## config.mk

```make
export PLATFORM = asap7
export DESIGN_NAME = i2c_write_ctrl
export DESIGN_NICKNAME = d
export VERILOG_FILES = /design/src/rtl/i2c_pkg.sv /design/src/rtl/i2c_qtick.sv /design/src/rtl/i2c_write_ctrl.sv
export SDC_FILE = /design/constraint.sdc
export NUM_CORES = 1
export LEC_CHECK = 0
export BUFFER_PORTS_ARGS = -buffer_cell BUFx4_ASAP7_75t_R
export CORE_MARGIN = 2
export CORE_UTILIZATION = 45
export CORNER = BC
export DETAILED_ROUTE_END_ITERATION = 7
export GPL_ROUTABILITY_DRIVEN = 0
export GPL_TIMING_DRIVEN = 0
export PLACE_DENSITY = 0.7
export SLEW_MARGIN = 20
export SYNTH_ARGS = -nofsm -noshare
export SYNTH_HDL_FRONTEND = slang
export SYNTH_SLANG_ARGS = --single-unit
```

## constraint.sdc

```tcl
# times in ps, capacitances in fF
create_clock -name REF_CLK -period 320 [get_ports REF_CLK]
set_input_delay 32 -clock REF_CLK [delete_from_list [all_inputs] [get_ports REF_CLK]]
set_output_delay 32 -clock REF_CLK [all_outputs]
set_load 1 [all_outputs]
```

## src/rtl/i2c_pkg.sv

```systemverilog
// Shared types and helpers for the I2C write sequencer: state encoding,
// quarter-phase names and the per-state SCL/SDA drive table.
package i2c_pkg;

    typedef enum logic [2:0] {
        IDLE,
        STRT,
        ADDR,
        AACK,
        DATA,
        DACK,
        STOP
    } i2c_state_e;

    localparam logic [1:0] P0 = 2'd0;
    localparam logic [1:0] P1 = 2'd1;
    localparam logic [1:0] P2 = 2'd2;
    localparam logic [1:0] P3 = 2'd3;

    localparam logic I2C_WR = 1'b0;

    // Returns {scl, sda_oe} for a given state, quarter phase and current bit.
    function automatic logic [1:0] bus_drive(input i2c_state_e st,
                                             input logic [1:0] ph,
                                             input logic       bitv);
        logic scl;
        logic oe;
        scl = 1'b1;
        oe  = 1'b0;
        case (st)
            STRT: oe = (ph >= P2);
            ADDR, DATA: begin
                scl = (ph >= P2);
                oe  = ~bitv;
            end
            AACK, DACK: scl = (ph >= P2);
            STOP: begin
                scl = (ph != P0);
                oe  = (ph <= P1);
            end
            default: begin
                scl = 1'b1;
                oe  = 1'b0;
            end
        endcase
        return {scl, oe};
    endfunction

endpackage

```

## src/rtl/i2c_qtick.sv

```systemverilog
// Quarter-SCL-period tick generator; held at zero while disabled so every
// transaction starts on a clean quarter boundary.
module i2c_qtick
    import i2c_pkg::*;
#(
    parameter int CLK_DIV = 250
) (
    input  logic REF_CLK,
    input  logic RESET,
    input  logic en,
    output logic qtick
);

    localparam int CW = (CLK_DIV > 1) ? $clog2(CLK_DIV) : 1;
    localparam logic [CW-1:0] LAST = CW'(CLK_DIV - 1);

    logic [CW-1:0] count;

    assign qtick = en && (count == LAST);

    always_ff @(posedge REF_CLK) begin
        if (RESET || !en) begin
            count <= '0;
        end else if (count == LAST) begin
            count <= '0;
        end else begin
            count <= count + CW'(1);
        end
    end

endmodule

```

## src/rtl/i2c_write_ctrl.sv

```systemverilog
// Single-byte I2C write master: START, addr+W, ACK, data, ACK, STOP.
// SCL/SDA_OE are registered from the next state so the pins never glitch.
module i2c_write_ctrl
    import i2c_pkg::*;
#(
    parameter int CLK_DIV = 250
) (
    input  logic       REF_CLK,
    input  logic       RESET,
    input  logic       START,
    input  logic [6:0] ADDR,
    input  logic [7:0] DATA,
    input  logic       SDA_IN,
    output logic       SCL,
    output logic       SDA_OE,
    output logic       BUSY,
    output logic       DONE,
    output logic       ACK_ERR
);

    i2c_state_e state;
    i2c_state_e nxt_state;
    logic [1:0] phase;
    logic [1:0] nxt_phase;
    logic [2:0] bit_idx;
    logic [2:0] nxt_bit_idx;
    logic [7:0] addr_byte;
    logic [7:0] data_byte;
    logic       nxt_bit;
    logic [1:0] nxt_bus;
    logic       qtick;
    logic       accept;
    logic       finish;
    logic       ack_sample;

    i2c_qtick #(
        .CLK_DIV (CLK_DIV)
    ) u_qtick (
        .REF_CLK (REF_CLK),
        .RESET   (RESET),
        .en      (state != i2c_pkg::IDLE),
        .qtick   (qtick)
    );

    assign accept     = (state == i2c_pkg::IDLE) && START;
    assign finish     = (state == i2c_pkg::STOP) && qtick && (phase == P3);
    assign ack_sample = qtick && (phase == P2) &&
                        ((state == i2c_pkg::AACK) || (state == i2c_pkg::DACK));

    always_comb begin
        nxt_state   = state;
        nxt_phase   = phase;
        nxt_bit_idx = bit_idx;
        if (accept) begin
            nxt_state = i2c_pkg::STRT;
            nxt_phase = P0;
        end else if (qtick) begin
            nxt_phase = phase + 2'd1;
            if (phase == P3) begin
                case (state)
                    i2c_pkg::STRT: begin
                        nxt_state   = i2c_pkg::ADDR;
                        nxt_bit_idx = 3'd7;
                    end
                    i2c_pkg::ADDR: begin
                        if (bit_idx == 3'd0) nxt_state = i2c_pkg::AACK;
                        else                 nxt_bit_idx = bit_idx - 3'd1;
                    end
                    // ACK_ERR already holds this slot's sample taken at the end of p2.
                    i2c_pkg::AACK: begin
                        if (ACK_ERR) begin
                            nxt_state = i2c_pkg::STOP;
                        end else begin
                            nxt_state   = i2c_pkg::DATA;
                            nxt_bit_idx = 3'd7;
                        end
                    end
                    i2c_pkg::DATA: begin
                        if (bit_idx == 3'd0) nxt_state = i2c_pkg::DACK;
                        else                 nxt_bit_idx = bit_idx - 3'd1;
                    end
                    i2c_pkg::DACK: nxt_state = i2c_pkg::STOP;
                    i2c_pkg::STOP: nxt_state = i2c_pkg::IDLE;
                    default:       nxt_state = i2c_pkg::IDLE;
                endcase
            end
        end
        nxt_bit = (nxt_state == i2c_pkg::ADDR) ? addr_byte[nxt_bit_idx]
                                               : data_byte[nxt_bit_idx];
        nxt_bus = bus_drive(nxt_state, nxt_phase, nxt_bit);
    end

    always_ff @(posedge REF_CLK) begin
        if (RESET) begin
            state     <= i2c_pkg::IDLE;
            phase     <= P0;
            bit_idx   <= 3'd0;
            addr_byte <= 8'd0;
            data_byte <= 8'd0;
            SCL       <= 1'b1;
            SDA_OE    <= 1'b0;
            BUSY      <= 1'b0;
            DONE      <= 1'b0;
            ACK_ERR   <= 1'b0;
        end else begin
            state         <= nxt_state;
            phase         <= nxt_phase;
            bit_idx       <= nxt_bit_idx;
            {SCL, SDA_OE} <= nxt_bus;
            DONE          <= finish;
            if (accept) begin
                addr_byte <= {ADDR, I2C_WR};
                data_byte <= DATA;
                BUSY      <= 1'b1;
                ACK_ERR   <= 1'b0;
            end else begin
                if (finish) BUSY <= 1'b0;
                if (ack_sample && SDA_IN) ACK_ERR <= 1'b1;
            end
        end
    end

endmodule
```

==> results of run 1 <==
==> logic make-up (layout without fill, tap and decap cells) <==
group | count (synthesis) | after routing | synth area share, %
xor+xnor | 6 | 6 | 3.39
compound gates | 51 | 51 | 20.4
flops | 36 | 36 | 37.0
buf+inv | 26 | 56 | 5.70
simple gates | 103 | 103 | 33.6
==> sequential cells by signal, indices dropped and copies added (netlist names) <==
name,cells
ACK_ERR,1
BUSY,1
DONE,1
SCL,1
SDA_OE,1
addr_byte,7
bit_idx,3
data_byte,8
phase,2
state,3
u_qtick.count,8
==> area by class of cell <==
class | count | area (um^2)
Multi-Input combinational cell | 160 | 16.3
Fill cell | 330 | 26.6
Clock inverter | 1 | 0.0729
Sequential cell | 36 | 10.5
Tap cell | 56 | 1.63
Buffer | 11 | 0.962
Inverter | 15 | 0.656
Clock buffer | 7 | 0.671
Timing Repair Buffer | 22 | 2.25
==> power by group <==
group          total (uW)  switching, uW  internal (uW)
logic                49.4           22.2           27.1
clock network         107           59.5           47.9
registers             184           5.94            178
total                 341           87.7            253
==> path summary, 6_finish.rpt <==
path              depth (start not counted)             start                to  slack (ps)
setup / recovery                          9  u_qtick.count[4]            SDA_OE          48
hold / removal                            2             RESET          state[1]           7
setup reg to reg                          9  u_qtick.count[4]            SDA_OE          48
hold reg to reg                           2  u_qtick.count[2]  u_qtick.count[2]          51
==> layer usage <==
metal	vias to the layer above	routed length (um)	part of all wire, %
M1	843	-	-
M2	1122	231	43
M3	98	232	43
M4	22	43	8.0
M5	0	33	6.1
M6	0	0	0
M7	-	0	0
==> through the flow <==
stage          util [%]  setup WS [ps]  std cells  total power [uW]
2_1_floorplan         -           62.5        222               227
3_3_place_gp       54.2           44.0        300               240
3_5_place_dp       54.2           46.0        300               240
4_1_cts            55.4           49.1        308               343
5_1_grt            55.4           40.9        308               350
6_report           55.4           48.4        308               341
==> worst max-delay path: cells and delay by family, from the launching register on <==
| family | cells | cell delay, ps |
|---|---|---|
| buffers and inverters | 1 | 19 |
| AND/OR/NAND/NOR | 4 | 109 |
| AO/OA/AOI/OAI | 4 | 91 |
| flip-flops | 1 | 51 |
==> cells in the final DEF, fill, tap and decap left out <==
| cell | synthesis | final |
|---|---|---|
| OAI21x1 | 6 | 6 |
| NOR2x1 | 10 | 10 |
| BUFx3 | 1 | 1 |
| OR2x2 | 4 | 4 |
| XOR2x2 | 4 | 4 |
| NOR2x2 | 1 | 1 |
| OA211x2 | 18 | 18 |
| INVx3 | 0 | 1 |
| AO21x1 | 13 | 13 |
| OA21x2 | 3 | 3 |
| NAND3x1 | 1 | 1 |
| AO32x1 | 1 | 1 |
| OR4x1 | 7 | 7 |
| XNOR2x2 | 2 | 2 |
| AND4x1 | 1 | 1 |
| NAND2x2 | 1 | 1 |
| BUFx4 | 0 | 22 |
| BUFx6f | 2 | 2 |
| AND2x2 | 14 | 14 |
| BUFx12 | 0 | 1 |
| DFFHQNx1 | 36 | 36 |
| AOI211x1 | 2 | 2 |
| AND3x1 | 21 | 21 |
| NOR3x1 | 1 | 1 |
| OR3x1 | 11 | 11 |
| AND5x1 | 2 | 2 |
| AO22x1 | 2 | 2 |
| AO221x1 | 2 | 2 |
| BUFx2 | 8 | 14 |
| NAND2x1 | 26 | 26 |
| AOI21x1 | 2 | 2 |
| OR5x1 | 3 | 3 |
| OA22x2 | 2 | 2 |
| INVx1 | 15 | 15 |
==> qor.csv, run 1 <==
metric;value;unit
outcome;complete, no violations;
crit_chain;OR4x1 > OR5x1 > BUFx6f > OAI21x1 > NAND2x2 > AO21x1 > OA211x2 > OR3x1 > AO32x1;
place_area;32.3;um^2
synth.avg_cell_area;0.128;um^2
synth.distinct_cells;31;
setup_viol;0;
overflow;0;
clock-sinks;36;
grt_pass1_wl;885;um
cp-end-kind;register;
synth_area_leaders;DFFHQNx1 37%, NAND2x1 8.0%, OA211x2 7.4%;
drtAntennaViolNets;0;
dieArea;143;um^2
path_max_fanout;10;
holdWs;7.17;ps
period_share;84.9;%
ctsHtreeMaxLevel;2;
initial_core_util;47.7;%
cts_buffer_depth;2;
vias;2085;
max-vdd-ir-drop;0.00224;V
grt_util_m2;11.3;%
tns;0;ps
synth_warnings;1;
drc;0;
rows;28;
rsz0062_at_grt;false;
grt_use_total;4.84;%
finClkSkew;5.26;ps
netlist.area_leader.share;37.0;%
wl_per_cell;1.75;um
cts_tree;built;
syn_to_final_growth;16.3;%
via_per_inst;6.77;
clk_latency;40;ps
ios;24;
crit_type;register to register;
max-cap-violations;0;
fmax;3.68;GHz
crit_slowest_cell;DFFHQNx1;
slew_violations;0;
slew_headroom;81.4;%
first_iter_violations;32;
m3_usage;8.53;%
diodes;0;
dr.pass1.iters;2;
die_y;11.9;um
portBuffers;22;
ys_ff_latch;36;
worst_pin_slew;59.6;ps
fin_nets;270;
synth_seq_area_share;37.0;%
ctsHoldBuffers;0;
netlist_instances;222;
power_density;10300;mW/mm^2
max_stage_delay;51;ps
cts_resized;0;
arrival;313;ps
power_leakage;0.0211;uW
dp_hpwl;408;um
syn-num-nets;241;
routed_wl;540;um
start_kind;register;
synth_common_cells;36 x DFFHQNx1, 26 x NAND2x1, 21 x AND3x1;
grt_max_degree;12;
netlist_area;28.4;um^2
drive_gt1_share;35.7;%
die_w;11.9;um
async_flop_share;0;%
root_buffer;BUFx2;
core;59.6;um^2
grtUsagem4;1.40;%
synth-main-ff-cell;DFFHQNx1;
finalHoldViolCount;0;
final_area;33.0;um^2
crit_required;361;ps
cts_buffers;5;
yosys.area.top_type;DFFHQNx1;
clk_pin_slew;25;ps
grt_pass1_vias;1916;
synthMostInstantiatedCell;DFFHQNx1;
cts_setup_buffers;0;
hp-class;input pin to register;
grt_busiest_layer;M2;
finalCriticalPeriod;272;ps
Note: power is estimated with default switching activity, not from simulation.
==> run 2, diff against run 1 <==
- ABC_AREA: default -> 1
- PLACE_DENSITY: 0.7 -> 0.69
- clock period: 320 -> 270 ps (I/O delays scaled with it)
==> run 2 against run 1 <==
Effect of this change:
- sequential share of layout area down 3.2 points
- combinational power up 37%
- total power up 21%
- core utilization down 1.3 points
- final cell count up 14%
- clock power up 19%
- global-route usage down 0.27 points
- largest cell class unchanged
- first-iteration DRC count up 81%
- die area up 8.2%
- critical path depth up 4
- critical endpoint unchanged
- critical path type unchanged
- fmax up 7.5%
- synthesized cell count up 18%
==> qor.csv, run 2 <==
metric;value;unit
outcome;complete, no violations;
slew_headroom;83.5;%
ctsHoldBuffers;0;
intPower;301;uW
ios;24;
rsz0062_at_grt;false;
syn_to_final_growth;14.8;%
start_kind;register;
top_regs;data_byte (8), u_qtick.count (8), addr_byte (7);
first_iter_violations;58;
via_per_inst;6.12;
wl_m3;244;um
grt_pass1_wl;909;um
diodes;0;
synth_xor_area_share;1.00;%
crit_chain;INVx1 > NAND2x1 > NOR2x1 > NAND2x1 > NOR3x2 > AO21x1 > NOR2x1 > INVx1 > NOR2x1 > NAND2x1 > AOI21x1 > NAND2x1 > AOI21x1;
vias;2153;
cts_buffers;5;
setup_viol;0;
place_area;35.9;um^2
fmax;3.96;GHz
max_stage_delay;44;ps
overflow;0;
netlist_area;31.9;um^2
report.power.total;413;uW
rows;30;
clk_pin_slew;27;ps
max-vdd-ir-drop;0.00277;V
layout_commonest_cell;INVx1;
cp-startpoint;u_qtick.count[4];
grt_pass1_vias;2026;
initial_core_util;47.1;%
worstHoldStart;RESET;
crit_type;register to register;
finalCriticalPeriod;253;ps
holdWs;2.91;ps
clk_latency;39;ps
grt_max_degree;12;
synth.avg_cell_area;0.122;um^2
n_fill_cell;404;
finClkSkew;3.58;ps
p_sw;112;uW
power_leakage;0.0225;uW
slew_violations;0;
yosys.area.top_type;DFFHQNx1;
m4RoutedLength;39;um
portBuffers;22;
r2r_start;u_qtick.count[4];
synth_area_leaders;DFFHQNx1 33%, NAND2x1 9.6%, AOI21x1 8.4%;
finalHoldViolCount;0;
synth.distinct_cells;29;
synth_comb_area_leader;simple AND/OR/NAND/NOR gates;
clockPowerShare;30.7;%
wl_per_cell;1.54;um
crit_slowest_cell;DFFHQNx1;
m2_length;232;um
synth-compound-area-share;26.8;%
final_area;36.7;um^2
worst_pin_slew;52.9;ps
die_y;12.4;um
synth_common_cells;37 x INVx1, 36 x DFFHQNx1, 35 x NAND2x1;
synth_seq_area_share;32.9;%
synth-main-ff-cell;DFFHQNx1;
switching_share;27.1;%
dr.pass1.iters;2;
fin_nets;310;
highest_layer;M5;
hp-class;input pin to register;
dieArea;154;um^2
clock-sinks;36;
drtAntennaViolNets;0;
cts_setup_buffers;0;
ys_ff_latch;36;
cts_resized;0;
path_max_fanout;8;
combPwrFrac;16.3;%
yosys.area_share.simple;31.1;%
crit_required;301;ps
arrival;284;ps
cts_tree;built;
dp_hpwl;432;um
ctsHtreeMaxLevel;2;
cts_buffer_depth;2;
drc;0;
cpMostUsedCell;NAND2x1;
max-cap-violations;0;
die_w;12.4;um
root_buffer;BUFx2;
tns;0;ps
core;67.8;um^2
multi_input_area;18.8;um^2
grt_use_total;4.57;%
async_flop_share;0;%
period_share;93.6;%
synth_warnings;1;
synthAdderAreaFrac;0;%
cp-end-kind;register;
netlist.area_leader.share;32.9;%
syn-num-nets;281;
p_seq_share;52.9;%
layout_common_cells;37 x INVx1, 36 x DFFHQNx1, 35 x NAND2x1;
routed_wl;542;um
seq_area;10.5;um^2
netlist_instances;262;
drive_gt1_share;31.5;%
synthMostInstantiatedCell;INVx1;
power_density;11300;mW/mm^2
## run 2: changes by cell type after synthesis, sizes merged, moves of 5 or more
cell / delta
NAND2: +14
AO21: -5
AND3: -10
OR4: -6
OAI21: +12
AOI21: +21
OR3: -11
NOR2: +17
INV: +24
OA21: +6
## run 2: through the flow
| stage | std cells | setup WS, ps | utilization (%) |
|---|---|---|---|
| finish | 352 | 17.2 | 54.1 |
| global route | 352 | 5.15 | 54.1 |
| CTS | 352 | 16.8 | 54.1 |
| detailed placement | 344 | 16.3 | 53.0 |
| global placement | 344 | 18.5 | 53.0 |
| floorplan | 262 | 33.2 | - |
## run 2: critical path: cells and delay by family, from the launching register on
family / cells / cell delay, ps
compound gates: 3 / 44
buf+inv: 2 / 30
flops: 1 / 44
simple gates: 8 / 122
## run 2: final timing paths
kind | end | depth (start not counted) | slack, ps
min | phase[0] | 2 | 3
max reg2reg | SDA_OE | 13 | 17
min reg2reg | u_qtick.count[1] | 2 | 52
max | SDA_OE | 13 | 17
## run 2: cell type report
class                      count  share of cell area (%)
multi-input combinational    177                    51.3
tap                           60                    4.77
clock inverter                 1                   0.199
clock buffer                   7                    1.83
inverter                      39                    4.73
sequential                    36                    28.6
timing repair buffer          22                    6.12
buffer                        10                    2.42
## run 2: cell families (layout without fill, tap and decap cells)
kind of cell              after synthesis  in the layout
buffers and inverters                  49             79
AOI/OAI and AO/OA                      76             76
DFF                                    36             36
xor gates and xnor gates                2              2
and+or+nand+nor                        99             99
## run 2: metal layers
| layer | up-vias | track usage, % |
|---|---|---|
| M1 | 907 | - |
| M5 | 0 | 1.77 |
| M4 | 20 | 2.04 |
| M2 | 1163 | 10.4 |
| M3 | 63 | 8.21 |
| M7 | - | 0 |
| M6 | 0 | 0 |
## run 2: power by group through the flow
stage | logic, uW | registers, uW | clock network [uW]
final | 67.5 | 219 | 127
after global routing | 70.8 | 219 | 135
after CTS | 67.8 | 219 | 128
after detailed placement | 67.6 | 227 | 0
after global placement | 67.1 | 227 | 0
after floorplan | 52.7 | 226 | 0
